--- src/rtl/ahb_cpu_manager_pkg.sv ---
// Shared types for the CPU-side AHB-Lite manager: bus encodings and FSM states.
package ahb_cpu_manager_pkg;

  typedef logic [31:0] word_t;

  typedef enum logic [1:0] {
    HTRANS_IDLE   = 2'b00,
    HTRANS_BUSY   = 2'b01,
    HTRANS_NONSEQ = 2'b10,
    HTRANS_SEQ    = 2'b11
  } htrans_t;

  typedef enum logic [2:0] {
    HSIZE_BYTE = 3'b000,
    HSIZE_HALF = 3'b001,
    HSIZE_WORD = 3'b010
  } hsize_t;

  localparam logic [2:0] HBURST_SINGLE = 3'b000;

  typedef enum logic [1:0] {
    ST_IDLE,
    ST_DATA_I,
    ST_DATA_D
  } state_t;

  // dwrite code 00 (read) also maps to a word transfer
  function automatic hsize_t dwrite_to_hsize(input logic [1:0] dw);
    case (dw)
      2'b01:   return HSIZE_BYTE;
      2'b10:   return HSIZE_HALF;
      default: return HSIZE_WORD;
    endcase
  endfunction

endpackage

--- src/rtl/ahb_cpu_manager.sv ---
// AHB-Lite single manager: turns CPU instruction/data requests into single AHB
// transfers, data taking priority over instruction fetch.
module ahb_cpu_manager
  import ahb_cpu_manager_pkg::*;
(
  input  logic        i_clk,
  input  logic        i_nrst,
  input  logic        i_iread,
  input  logic        i_dread,
  input  logic [1:0]  i_dwrite,
  input  logic [31:0] i_iaddr,
  input  logic [31:0] i_daddr,
  input  logic [31:0] i_dstore,
  output logic        o_ihit,
  output logic        o_dhit,
  output logic [31:0] o_iload,
  output logic [31:0] o_dload,
  output logic [31:0] o_haddr,
  output logic [1:0]  o_htrans,
  output logic        o_hwrite,
  output logic [2:0]  o_hsize,
  output logic [2:0]  o_hburst,
  output logic [31:0] o_hwdata,
  input  logic [31:0] i_hrdata,
  input  logic        i_hready,
  input  logic        i_hresp
);

  state_t     r_state;
  logic       r_ipend;
  logic       r_dpend;
  logic [1:0] r_pdw;
  logic       r_dwr;
  word_t      r_hwdata;
  word_t      r_iload;
  word_t      r_dload;

  logic       w_dreq;
  logic       w_ireq;
  logic [1:0] w_dw;
  logic       w_issue_d;
  logic       w_issue_i;
  logic       w_ihit;
  logic       w_dhit;
  word_t      w_rdata;

  // Request pulses are single-cycle, so a request stalled by hready=0 or
  // beaten by a data request is remembered in r_dpend/r_ipend.
  always_comb begin
    w_dw      = r_dpend ? r_pdw : i_dwrite;
    w_dreq    = i_dread | (i_dwrite != 2'b00) | r_dpend;
    w_ireq    = i_iread | r_ipend;
    w_issue_d = (r_state == ST_IDLE) && w_dreq;
    w_issue_i = (r_state == ST_IDLE) && !w_dreq && w_ireq;
    w_ihit    = (r_state == ST_DATA_I) && i_hready;
    w_dhit    = (r_state == ST_DATA_D) && i_hready;
    w_rdata   = i_hresp ? '0 : i_hrdata;

    o_htrans  = HTRANS_IDLE;
    o_haddr   = '0;
    o_hwrite  = 1'b0;
    o_hsize   = HSIZE_WORD;
    if (w_issue_d) begin
      o_htrans = HTRANS_NONSEQ;
      o_haddr  = i_daddr;
      o_hwrite = (w_dw != 2'b00);
      o_hsize  = dwrite_to_hsize(w_dw);
    end else if (w_issue_i) begin
      o_htrans = HTRANS_NONSEQ;
      o_haddr  = i_iaddr;
    end

    o_ihit   = w_ihit;
    o_dhit   = w_dhit;
    o_iload  = w_ihit ? w_rdata : r_iload;
    o_dload  = (w_dhit && !r_dwr) ? w_rdata : r_dload;
    o_hburst = HBURST_SINGLE;
    o_hwdata = r_hwdata;
  end

  always_ff @(posedge i_clk or posedge i_nrst) begin
    if (i_nrst) begin
      r_state  <= ST_IDLE;
      r_ipend  <= 1'b0;
      r_dpend  <= 1'b0;
      r_pdw    <= 2'b00;
      r_dwr    <= 1'b0;
      r_hwdata <= '0;
      r_iload  <= '0;
      r_dload  <= '0;
    end else begin
      case (r_state)
        ST_IDLE: begin
          if (w_issue_d) begin
            r_ipend <= w_ireq;
            if (i_hready) begin
              r_state <= ST_DATA_D;
              r_dpend <= 1'b0;
              r_dwr   <= (w_dw != 2'b00);
              if (w_dw != 2'b00) r_hwdata <= i_dstore;
            end else begin
              r_dpend <= 1'b1;
              r_pdw   <= w_dw;
            end
          end else if (w_issue_i) begin
            if (i_hready) begin
              r_state <= ST_DATA_I;
              r_ipend <= 1'b0;
              r_dwr   <= 1'b0;
            end else begin
              r_ipend <= 1'b1;
            end
          end
        end
        ST_DATA_I, ST_DATA_D: begin
          r_ipend <= r_ipend | i_iread;
          if (i_hready) begin
            r_state <= ST_IDLE;
            if (r_state == ST_DATA_I) r_iload <= w_rdata;
            else if (!r_dwr)          r_dload <= w_rdata;
          end
        end
        default: r_state <= ST_IDLE;
      endcase
    end
  end

endmodule

--- config.mk ---
export PLATFORM = asap7
export DESIGN_NAME = ahb_cpu_manager
export DESIGN_NICKNAME = d
export VERILOG_FILES = /design/src/rtl/ahb_cpu_manager_pkg.sv /design/src/rtl/ahb_cpu_manager.sv
export SDC_FILE = /design/constraint.sdc
export NUM_CORES = 1
export LEC_CHECK = 0
export ABC_AREA = 1
export BUFFER_PORTS_ARGS = -buffer_cell BUFx2_ASAP7_75t_R
export CORE_MARGIN = 1
export CORE_UTILIZATION = 45
export CORNER = BC
export CTS_BUF_LIST = BUFx4_ASAP7_75t_R BUFx8_ASAP7_75t_R
export DETAILED_ROUTE_END_ITERATION = 6
export GPL_TIMING_DRIVEN = 0
export PLACE_DENSITY = 0.75
export SYNTH_ARGS = -nofsm -noshare
export SYNTH_HDL_FRONTEND = slang
export SYNTH_SLANG_ARGS = --single-unit
--- constraint.sdc ---
# times in ps, capacitances in fF
create_clock -name i_clk -period 340 [get_ports i_clk]
set_input_delay 51 -clock i_clk [delete_from_list [all_inputs] [get_ports i_clk]]
set_output_delay 51 -clock i_clk [all_outputs]
set_load 2 [all_outputs]
=== Word level (Yosys, flattened, before mapping) ===
Index checks and enable logic that the tools add are counted.

* Add/sub/neg operators: 0
* $mul: 0
* Divide/modulo/power cells: 0
* $lt $le $gt $ge: 0
* Equal/unequal tests: 10
* Shifts and indexed selects: 0
* Mux-type cells: 25
* Bitwise logic cells: 6
* Reductions and logical operators: 22

{| class="wikitable"
|+ Operators with widths
! operator !! number
|-
| two-way mux 32 bit || 5
|-
| two-way mux 2 bit || 9
|-
| AND reduction 4 bit || 4
|-
| inequality test 3 bit (second input constant) || 3
|-
| two-way mux 1 bit || 8
|-
| one-hot mux 2 bit (2 select lines) || 2
|-
| nonzero test 2 bit || 4
|-
| logical AND 1 bit || 6
|-
| inequality test 2 bit (second input constant) || 3
|-
| AND reduction 3 bit || 2
|-
| equality test 2 x 1 -> 1 bit (second input constant) || 2
|-
| equality test 2 bit (second input constant) || 2
|-
| AND reduction 2 bit || 2
|-
| inverter 1 bit || 3
|-
| OR 1 bit || 3
|-
| logical NOT 1 bit || 2
|-
| logical NOT 2 bit || 1
|-
| one-hot mux 1 bit (2 select lines) || 1
|-
| OR reduction 2 bit || 1
|}

* Flip-flop bits (word level): 103
* Bits in latches: 0
* Memory bits (writable): 0
* Bits in read-only memories: 0
* Input port bits: 136
* Output and inout bits: 139
* Word-level logic and storage cells: 71
* Memories kept: 0

=== Longest topological paths before layout ===
Gate-level depths: netlist of run 1.

* Word-level depth: 9
* Mapped depth: 8
* Mapped depth without buffers: 7

=== Least setup slack after synthesis of run 1 ===
OpenSTA, ideal clock, no wires.

* Path type: input -> output
* Start: input i_hready
* End: output o_dload[10]
* Data arrival time: 165.5 ps
* Required time: 289.0 ps
* Setup slack: 123.5 ps
* Cell stages on the path: 7
* Buffers on the path: 3
* Cell sequence: BUFx2 AND3x1 BUFx3 NAND2x2 BUFx6f NAND2x1 OA21x2

* Word-level cells in the longest chain between the ends: 3

{| class="wikitable"
|+ Ends and longest elaborated chain
! element !! RTL line !! text
|-
| from (decl) || ahb_cpu_manager.sv:25 || <nowiki>input logic i_hready,</nowiki>
|-
| logical AND 1 bit || ahb_cpu_manager.sv:56 || <nowiki>w_dhit = (r_state == ST_DATA_D) && i_hready;</nowiki>
|-
| named net o_dhit || ahb_cpu_manager.sv:15 || <nowiki>output logic o_dhit,</nowiki>
|-
| logical AND 1 bit || ahb_cpu_manager.sv:76 || <nowiki>o_dload = (w_dhit && !r_dwr) ? w_rdata : r_dload;</nowiki>
|-
| two-way mux 32 bit || ahb_cpu_manager.sv:76 ||
|-
| to (decl) || ahb_cpu_manager.sv:17 || <nowiki>output logic [31:0] o_dload,</nowiki>
|}

The timed path passes the listed nets, and every way through them passes these cells.

=== Worst setup path after layout of run 1 ===
* Start: register r_state[1]
* End: output o_dload[8]

* Word-level cells in the longest chain between the ends: 4

{| class="wikitable"
|+ Ends and longest elaborated chain
! element !! RTL line !! text
|-
| from (decl) || ahb_cpu_manager.sv:29 || <nowiki>state_t r_state;</nowiki>
|-
| from (signal assigned) || ahb_cpu_manager.sv:83 || <nowiki>r_state <= ST_IDLE;</nowiki>
|-
| from (signal assigned) || ahb_cpu_manager.sv:97 || <nowiki>r_state <= ST_DATA_D;</nowiki>
|-
| from (signal assigned) || ahb_cpu_manager.sv:107 || <nowiki>r_state <= ST_DATA_I;</nowiki>
|-
| equality test 2 bit || ahb_cpu_manager.sv:56 ||
|-
| logical AND 1 bit || ahb_cpu_manager.sv:56 ||
|-
| logical AND 1 bit || ahb_cpu_manager.sv:76 ||
|-
| two-way mux 32 bit || ahb_cpu_manager.sv:76 ||
|}

No other way between the ends.

==> results of run 1 <==
## cell usage after synthesis, types with 9 or more instances
| master | number | area, µm² |
|---|---|---|
| INVx1 | 137 | 5.99 |
| NAND2x1 | 48 | 4.20 |
| BUFx6f | 9 | 1.31 |
| AO21x1 | 34 | 2.97 |
| BUFx2 | 20 | 1.46 |
| OA21x2 | 33 | 3.37 |
| NAND3x2 | 28 | 8.16 |
| OAI21x1 | 41 | 4.78 |
| OAI22x1 | 32 | 4.67 |
| DFFASRHQNx1 | 103 | 39.0 |
| NOR2x1 | 70 | 6.12 |
| NAND2x2 | 25 | 3.65 |
## how the worst min path moves through the flow
stage	to	start	slack [ps]	depth (start not counted)
detailed placement	r_ipend	r_ipend	38	1
finish	o_hwdata[14]	i_dstore[14]	14	3
global placement	r_ipend	r_ipend	38	1
CTS	o_hwdata[14]	i_dstore[14]	12	3
floorplan	r_ipend	r_ipend	37	1
global route	o_hwdata[14]	i_dstore[14]	11	3
## state kept, by name, indices dropped and copies added (netlist names)
| register | flops |
|---|---|
| r_iload | 32 |
| r_state | 2 |
| r_ipend | 1 |
| r_dwr | 1 |
| o_hwdata | 32 |
| r_dload | 32 |
| r_dpend | 1 |
| r_pdw | 2 |
## placed cells by master (no fill, tap or decap)
cell	instances
INVx1	136
AO21x1	34
OR3x1	1
OAI22x1	32
DFFASRHQNx1	103
OR4x1	1
AOI21x1	1
OA21x2	33
BUFx2	287
INVx5	4
NAND2x2	25
OR2x2	1
BUFx4	10
NOR2x1	70
BUFx12f	6
BUFx3	6
OAI21x1	41
NOR2x2	4
INVx2	3
BUFx16f	2
TIEHIx1	103
BUFx5	1
INVx4	2
AND2x2	3
BUFx4f	3
NAND3x1	4
NAND2x1	48
NAND3x2	28
BUFx6f	9
AOI22x1	1
AND3x1	5
CKINVDCx6p67	1
TIELOx1	5
## where the power goes
| group | switching, W | total (W) | internal (W) |
|---|---|---|---|
| logic | 0.000783 | 0.00143 | 0.000648 |
| clock network | 0.000170 | 0.000256 | 0.0000865 |
| registers | 0.0000933 | 0.000881 | 0.000787 |
## final cells by class
cell class,count,area [µm²]
Inverter,140,6.21
Clock buffer,10,1.02
Tie cell,108,4.72
Multi-Input combinational cell,332,40.4
Fill cell,1095,77.9
Tap cell,104,3.03
Sequential cell,103,39.0
Buffer,45,5.34
Clock inverter,6,0.846
Timing Repair Buffer,269,20.1
## critical path, delay by kind of cell, from the launching register on
kind                   cells  cell delay, ps
buffers and inverters      4              73
AOI/OAI and AO/OA          1              18
DFF                        1              53
and+or+nand+nor            3              48
## through the flow
step                      cells  setup slack [ps]  cell area [µm²]  utilization (%)
after floorplan             728              99.6             95.7                -
after detailed placement   1101              96.1              119             59.8
final                      1117              39.9              121             60.8
after global placement     1099              31.4              118             59.5
after CTS                  1117              39.5              121             60.8
after global routing       1117              28.4              121             60.8
## layer usage
metal,GRT usage [%],share of wire [%],vias up
M4,3.80,13,143
M5,4.36,6.8,4
M1,-,-,2538
M6,0,0,0
M3,17.8,44,443
M2,21.9,36,3505
M7,0,0,-
## kinds of logic (layout without fill, tap and decap cells)
family	count (synthesis)	count (layout)
simple gates	190	190
buf+inv	185	470
flops	103	103
compound gates	142	142
other cells	2	108
==> results.json, run 1 <==
{
  "wire_per_inst_um": 1.88,
  "worst_clock_skew_ps": 3.33,
  "avgViaCountPerCell": 5.94,
  "drc_errors": 0,
  "grt_pass1_wl_mm": 3.26,
  "synth-main-ff-cell": "DFFASRHQNx1",
  "fmax_mhz": 3330,
  "coreArea_um2": 199,
  "ys_seq_area_share_pct": 42.9,
  "wirelength_mm": 2.11,
  "place_hpwl_mm": 1.68,
  "total_power_w": 0.00257,
  "crit_arrival_ps": 249,
  "syn_inst": 622,
  "slew_violations": 0,
  "ff2ff_path_depth": 7,
  "vdd_drop_max_mv": 5.16,
  "synthArstFlopShare_pct": 100,
  "grt-ovfl-total": 0,
  "fp.dieArea_um2": 263,
  "path_class": "flop to output port",
  "ys_warn_count": 1,
  "num_vias": 6633,
  "synth_compound_area_share_pct": 17.6,
  "antenna_cells": 0,
  "portBuffers": 267,
  "cp.required_ps": 289,
  "hold_viol": 0,
  "num_rows": 52,
  "cpMaxStageDelayCell": "DFFASRHQNx1",
  "insertion_delay_ps": 49,
  "cts_resized": 0,
  "hold_path_class": "input port to flop",
  "syn_area_per_cell_um2": 0.146,
  "grt_pass1_vias": 6329,
  "final_nets": 1144,
  "cts_max_path_buffers": 2,
  "grt_max_degree": 39,
  "cp-start-kind": "flop",
  "timing.final.crit_period_ps": 300,
  "htreeDepth": 3,
  "io_pins": 275,
  "cts_tree": "built",
  "finalSetupViolations": 0,
  "firstDrtPassIters": 4,
  "reg2reg_slack_ps": 145,
  "synth_area_um2": 91.1,
  "initial_core_util_pct": 45.8,
  "setup_tns_ps": 0,
  "gp_congestion": 0.543,
  "relSlewSlack_pct": 67.2,
  "clk_pin_slew_ps": 25,
  "holdBufCountCts": 0,
  "postCtsSetupRepairBufs": 0,
  "regToRegStartpoint": "r_state[1]",
  "yosys.area_share.simple_pct": 26.7,
  "grt_use_total_pct": 9.67,
  "cp_cell_sequence": "INVx1, AND3x1, BUFx3, NAND2x2, BUFx6f, NAND2x1, OA21x2, BUFx2",
  "whs_ps": 14.0,
  "drt_iter0_drc": 113,
  "drt-m2-wl_um": 765,
  "cts-buffers-inserted": 9,
  "drtAntennaViolNets": 0,
  "worstPathMaxFanout": 10,
  "synth_comb_area_leader": "simple AND/OR/NAND/NOR gates",
  "synth_fa_ha_area_share_pct": 0,
  "crit_path_max_incr_delay_ps": 53,
  "outcome": "complete, no violations",
  "yosys.cell_types.count": 29,
  "crit_path_end_kind": "output port",
  "drive_above_1_share_pct": 42.3,
  "p_leak_nw": 59.7,
  "maxCapViolCount": 0,
  "cts-root-buf": "BUFx4",
  "wl_m4_um": 270,
  "critical_path.startpoint": "r_state[1]",
  "rr_endpoint": "r_dload[8]",
  "synth_xor_area_share_pct": 0,
  "numClockSinks": 103,
  "die_y_um": 16.2,
  "pwr_density_cell_nw_per_um2": 21300,
  "area_growth_syn_to_layout_pct": 32.6,
  "cp-endpoint": "o_dload[8]",
  "worst_slew_pin_slew_ps": 105,
  "synth-seq-cells": 103,
  "dr_wl_m3_um": 925,
  "rsz0062_at_grt": "false",
  "min_period_over_period_pct": 88.3,
  "die_w_um": 16.2
}
No activity file was read; power rests on OpenSTA's default activity.
==> inputs of run 2 (changes only) <==
--- a/config.mk
+++ b/config.mk
@@ -5,15 +5,15 @@
 export SDC_FILE = /design/constraint.sdc
 export NUM_CORES = 1
 export LEC_CHECK = 0
-export ABC_AREA = 1
 export BUFFER_PORTS_ARGS = -buffer_cell BUFx2_ASAP7_75t_R
+export CAP_MARGIN = 20
 export CORE_MARGIN = 1
 export CORE_UTILIZATION = 45
 export CORNER = BC
 export CTS_BUF_LIST = BUFx4_ASAP7_75t_R BUFx8_ASAP7_75t_R
 export DETAILED_ROUTE_END_ITERATION = 6
 export GPL_TIMING_DRIVEN = 0
-export PLACE_DENSITY = 0.75
+export PLACE_DENSITY = 0.78
 export SYNTH_ARGS = -nofsm -noshare
 export SYNTH_HDL_FRONTEND = slang
 export SYNTH_SLANG_ARGS = --single-unit
==> results.json, run 2 <==
{
  "critical_path.startpoint": "r_state[0]",
  "yosys-top-cells-count": "DFFASRHQNx1 (103), AO21x1 (99), NOR2x1 (65)",
  "grt_max_degree": 43,
  "holdBufCountCts": 0,
  "drt_iter0_drc": 182,
  "crit_path_max_incr_delay_ps": 57,
  "firstDrtPassIters": 4,
  "num_rows": 46,
  "numClockSinks": 103,
  "yosys.cell_types.count": 26,
  "hold_path_class": "input port to flop",
  "wire_per_inst_um": 2.01,
  "vdd_drop_max_mv": 4.73,
  "syn_area_per_cell_um2": 0.150,
  "dp_slack_ps": 87.4,
  "die_w_um": 14.7,
  "cts_resized": 0,
  "synth_fa_ha_area_share_pct": 0,
  "postCtsSetupRepairBufs": 0,
  "worstPathMaxFanout": 10,
  "fmax_mhz": 3250,
  "cts_tree": "built",
  "avgViaCountPerCell": 6.42,
  "drive_above_1_share_pct": 46.6,
  "maxCapViolCount": 0,
  "setup_tns_ps": 0,
  "portBuffers": 269,
  "whs_ps": 11.5,
  "area_growth_syn_to_layout_pct": 40.6,
  "path_class": "flop to output port",
  "min_period_over_period_pct": 90.4,
  "synth_area_um2": 72.4,
  "setup_slack_ps": 32.7,
  "grt-ovfl-total": 0,
  "cts_max_path_buffers": 2,
  "crit_path_end_kind": "output port",
  "drt-m2-wl_um": 586,
  "synth_compound_area_share_pct": 23.0,
  "min_path_cells": 2,
  "antenna_cells": 0,
  "cts-buffers-inserted": 9,
  "layout_common_cells": "BUFx2 (300), DFFASRHQNx1 (103), TIEHIx1 (103)",
  "synth-seq-cells": 103,
  "finalSetupViolations": 0,
  "p_leak_nw": 49.7,
  "crit_top_cell": "BUFx2",
  "final_nets": 1008,
  "die_y_um": 14.7,
  "gp_congestion": 0.613,
  "place_hpwl_mm": 1.59,
  "cp-start-kind": "flop",
  "insertion_delay_ps": 49,
  "hold_viol": 0,
  "cp.required_ps": 289,
  "coreArea_um2": 157,
  "synthArstFlopShare_pct": 100,
  "fp.dieArea_um2": 216,
  "ys_warn_count": 1,
  "synth_xor_area_share_pct": 0.222,
  "crit_arrival_ps": 256,
  "pwr_density_cell_nw_per_um2": 21600,
  "synth_area_leaders": "DFFASRHQNx1 (54%), AO21x1 (12%), NOR2x1 (7.9%)",
  "initial_core_util_pct": 46.1,
  "syn_inst": 484,
  "relSlewSlack_pct": 76.1,
  "worst_clock_skew_ps": 3.46,
  "htreeDepth": 3,
  "grt_pass1_vias": 6061,
  "num_vias": 6221,
  "outcome": "complete, no violations",
  "fillers": 807,
  "fin_util_pct": 64.9,
  "wirelength_mm": 1.94,
  "total_power_w": 0.00220,
  "worst_slew_pin_slew_ps": 76.6,
  "grt_use_total_pct": 10.9,
  "slew_violations": 0,
  "clk_pin_slew_ps": 24,
  "ys_seq_area_share_pct": 53.9,
  "synth-main-ff-cell": "DFFASRHQNx1",
  "final_common_cell": "BUFx2",
  "ff2ff_path_depth": 6,
  "rsz0062_at_grt": "false",
  "cts-root-buf": "BUFx4",
  "grt_pass1_wl_mm": 2.99,
  "worstHoldStart": "i_dstore[1]",
  "cp_cell_sequence": "INVx1, AND3x1, BUFx2, BUFx3, NOR2x1, AO21x1, BUFx2",
  "timing.final.crit_period_ps": 307,
  "cpMaxStageDelayCell": "DFFASRHQNx1",
  "synth_comb_area_leader": "compound AO/OA/AOI/OAI gates",
  "drtAntennaViolNets": 0,
  "wl_m4_um": 316,
  "yosys.area_share.simple_pct": 14.8,
  "io_pins": 275,
  "netlist.top_cell.by_area": "DFFASRHQNx1",
  "post-synth-top-count-cell": "DFFASRHQNx1",
  "drc_errors": 0,
  "regToRegStartpoint": "r_state[0]",
  "dr_wl_m3_um": 885,
  "synth_top_cell_area_share_pct": 53.9
}
-- run 2: changes by cell type in the layout (fill, tap and decap cells not counted), moves of 38 or more --
| cell | change |
|---|---|
| NAND2x1 | -42 |
| AO21x1 | +65 |
| OAI21x1 | -38 |
| INVx1 | -95 |
-- run 2: final cells by class --
cell class,count,area [µm²],share of cell area [%]
tie cells,108,4.72,4.64
flip-flops and latches,103,39.0,38.4
multi-input cells,293,27.6,27.1
well taps,92,2.68,2.63
inverters,42,1.85,1.82
clock buffers,10,1.09,1.07
plain buffers,44,3.83,3.77
clock inverters,6,0.744,0.730
repair buffers,271,20.3,19.9
-- run 2: metrics by stage --
step,instances,instance area (µm²)
2_1_floorplan,590,77.0
3_3_place_gp,951,99.3
3_5_place_dp,953,100
4_1_cts,969,102
5_1_grt,969,102
6_report,969,102
-- run 2: final timing paths --
kind / end / slack [ps]
worst max-delay path: o_iload[22] / 33
worst min-delay path: o_hwdata[1] / 12
worst max register to register: r_iload[22] / 145
worst min register to register: r_dwr / 38
max in group asynchronous: r_dload[4] / 240
min in group asynchronous: r_dload[24] / 13
-- run 2: where the power goes --
group | internal (W) | switching [W]
logic | 0.000570 | 0.000542
clock network | 0.0000890 | 0.000157
registers | 0.000752 | 0.0000877
total | 0.00141 | 0.000786
-- run 2: kinds of logic (layout without fill, tap and decap cells) --
logic type	count (synthesis)	in the layout
compound gates	172	172
flops	103	103
xor+xnor	1	1
buf+inv	86	373
simple gates	120	120
other cells	2	108
-- run 2: metal layers --
| layer | GRT usage, % | vias up | share of wire [%] |
|---|---|---|---|
| M2 | 21.8 | 3187 | 30 |
| M1 | - | 2287 | - |
| M4 | 5.51 | 147 | 16 |
| M6 | 0 | 0 | 0 |
| M7 | 0 | - | 0 |
| M5 | 6.01 | 0 | 7.9 |
| M3 | 20.9 | 600 | 46 |
-- run 2: critical path: cells and delay by family (launching register included) --
family / cells / cell delay, ps
buffers and inverters: 4 / 92
DFF: 1 / 57
and+or+nand+nor: 2 / 33
AOI/OAI and AO/OA: 1 / 20
==> inputs of run 3 (changes only) <==
--- a/config.mk
+++ b/config.mk
@@ -14,6 +14,7 @@
 export DETAILED_ROUTE_END_ITERATION = 6
 export GPL_TIMING_DRIVEN = 0
 export PLACE_DENSITY = 0.78
+export RECOVER_POWER = 100
 export SYNTH_ARGS = -nofsm -noshare
 export SYNTH_HDL_FRONTEND = slang
 export SYNTH_SLANG_ARGS = --single-unit
==> results.json, run 3 (same netlist as run 2, synthesis figures left out) <==
{
  "cts_resized": 0,
  "initial_core_util_pct": 46.1,
  "insertion_delay_ps": 49,
  "worst_slew_pin_slew_ps": 144,
  "worstPathMaxFanout": 10,
  "p_leak_nw": 48.1,
  "crit_path_end_kind": "output port",
  "final_area_um2": 101,
  "gp_congestion": 0.613,
  "fin_cells": 969,
  "final_nets": 1008,
  "drtAntennaViolNets": 0,
  "rsz0062_at_grt": "false",
  "ff2ff_path_depth": 7,
  "grt_max_degree": 43,
  "antenna_cells": 0,
  "p_int_w": 0.00140,
  "post_dp_cell_area_um2": 100,
  "relSlewSlack_pct": 54.9,
  "crit_path_max_incr_delay_ps": 57,
  "slew_violations": 0,
  "area_growth_syn_to_layout_pct": 39.1,
  "p_seq_share_pct": 38.5,
  "drc_errors": 0,
  "maxCapViolCount": 0,
  "worst_clock_skew_ps": 3.45,
  "cts_max_path_buffers": 2,
  "grt_pass1_wl_mm": 2.99,
  "timing.final.crit_period_ps": 315,
  "setup_slack_ps": 25.3,
  "cpMaxStageDelayCell": "DFFASRHQNx1",
  "cp-start-kind": "flop",
  "cp_cell_sequence": "INVx1, AND3x1, BUFx2, BUFx2, NOR2x1, AO21x1, BUFx2",
  "dpl.cell_count": 953,
  "finalSetupViolations": 0,
  "cp.required_ps": 289,
  "dp_slack_ps": 87.4,
  "coreArea_um2": 157,
  "firstDrtPassIters": 4,
  "die_y_um": 14.7,
  "grt-ovfl-total": 0,
  "outcome": "complete, no violations",
  "place_hpwl_mm": 1.59,
  "final_common_cell": "BUFx2",
  "wire_per_inst_um": 2.02,
  "htreeDepth": 3,
  "cts_tree": "built",
  "min_path_cells": 2,
  "avgViaCountPerCell": 6.49,
  "p_sw_w": 0.000783,
  "swShare_pct": 35.9,
  "hold_viol": 0,
  "min_period_over_period_pct": 92.6,
  "vdd_drop_max_mv": 4.72,
  "wirelength_mm": 1.95,
  "cts-root-buf": "BUFx4",
  "holdBufCountCts": 0,
  "io_pins": 275,
  "grt_use_total_pct": 10.9,
  "postCtsSetupRepairBufs": 0,
  "clk_pin_slew_ps": 24,
  "pwr_density_cell_nw_per_um2": 21700,
  "portBuffers": 269,
  "setup_tns_ps": 0,
  "pwr-share-comb_pct": 50.2,
  "die_w_um": 14.7,
  "grt_pass1_vias": 6061,
  "clockPowerShare_pct": 11.3,
  "num_vias": 6293,
  "num_rows": 46,
  "drive_above_1_share_pct": 46.1,
  "numClockSinks": 103,
  "path_class": "flop to output port",
  "crit_top_cell": "BUFx2",
  "crit_arrival_ps": 264,
  "fp.dieArea_um2": 216,
  "layout_common_cells": "BUFx2 (312), DFFASRHQNx1 (103), TIEHIx1 (103)",
  "fmax_mhz": 3180,
  "drt_iter0_drc": 162,
  "hold_path_class": "input port to flop",
  "cts-buffers-inserted": 9
}
## run 3: cell types whose count changed in the layout (fill, tap and decap cells not counted)
| cell | change |
|---|---|
| BUFx6f | -6 |
| BUFx3 | -3 |
| AND4x2 | -1 |
| NAND2x2 | -1 |
| BUFx4f | -1 |
| AND4x1 | +1 |
| INVx2 | -1 |
| NAND2x1 | +1 |
| AO21x1 | +2 |
| AO21x2 | -2 |
| BUFx2 | +12 |
| INVx1 | +1 |
| BUFx16f | -2 |
## run 3: worst max-delay path, delay by kind of cell, from the launching register on
family	cells	cell delay (ps)
simple gates	2	34
compound gates	1	20
flops	1	57
buf+inv	4	98
## run 3: per-layer routing
metal	wire length, µm	GRT usage (%)
M2	591	21.8
M6	0	0
M5	156	6.01
M7	0	0
M4	316	5.51
M3	888	20.9
## run 3: worst paths after layout
kind,slack (ps),endpoint,start
setup / recovery,25,o_iload[22],r_state[0]
hold / removal,12,o_hwdata[1],i_dstore[1]
setup reg to reg,116,o_hwdata[14],r_dpend
hold reg to reg,38,r_dwr,r_dwr
max in group asynchronous,127,r_dload[4],i_nrst
min in group asynchronous,29,r_dload[24],i_nrst
## run 3: power groups by stage
| stage | logic [W] | clock network [W] | registers, W |
|---|---|---|---|
| finish | 0.00110 | 0.000246 | 0.000840 |
| global route | 0.00114 | 0.000264 | 0.000849 |
| CTS | 0.00112 | 0.000250 | 0.000840 |
| detailed placement | 0.00111 | 0 | 0.000856 |
| global placement | 0.00110 | 0 | 0.000858 |
| floorplan | 0.000738 | 0 | 0.000851 |
## run 3: through the flow
| step | utilization (%) | hold slack (ps) | total power (W) |
|---|---|---|---|
| 3_3_place_gp | 63.3 | 37.5 | 0.00195 |
| 3_5_place_dp | 63.7 | 37.8 | 0.00197 |
| 2_1_floorplan | - | 36.5 | 0.00159 |
| 5_1_grt | 64.1 | 8.05 | 0.00226 |
| 6_report | 64.1 | 11.6 | 0.00218 |
| 4_1_cts | 64.9 | 10.7 | 0.00221 |
## run 3: layout make-up
class                   count  area, µm²
clock buffers              10       1.09
repair buffers            271       19.8
inverters                  42       1.84
well taps                  92       2.68
fillers                   822       56.3
multi-input cells         293       27.5
plain buffers              44       3.31
clock inverters             6      0.744
tie cells                 108       4.72
flip-flops and latches    103       39.0
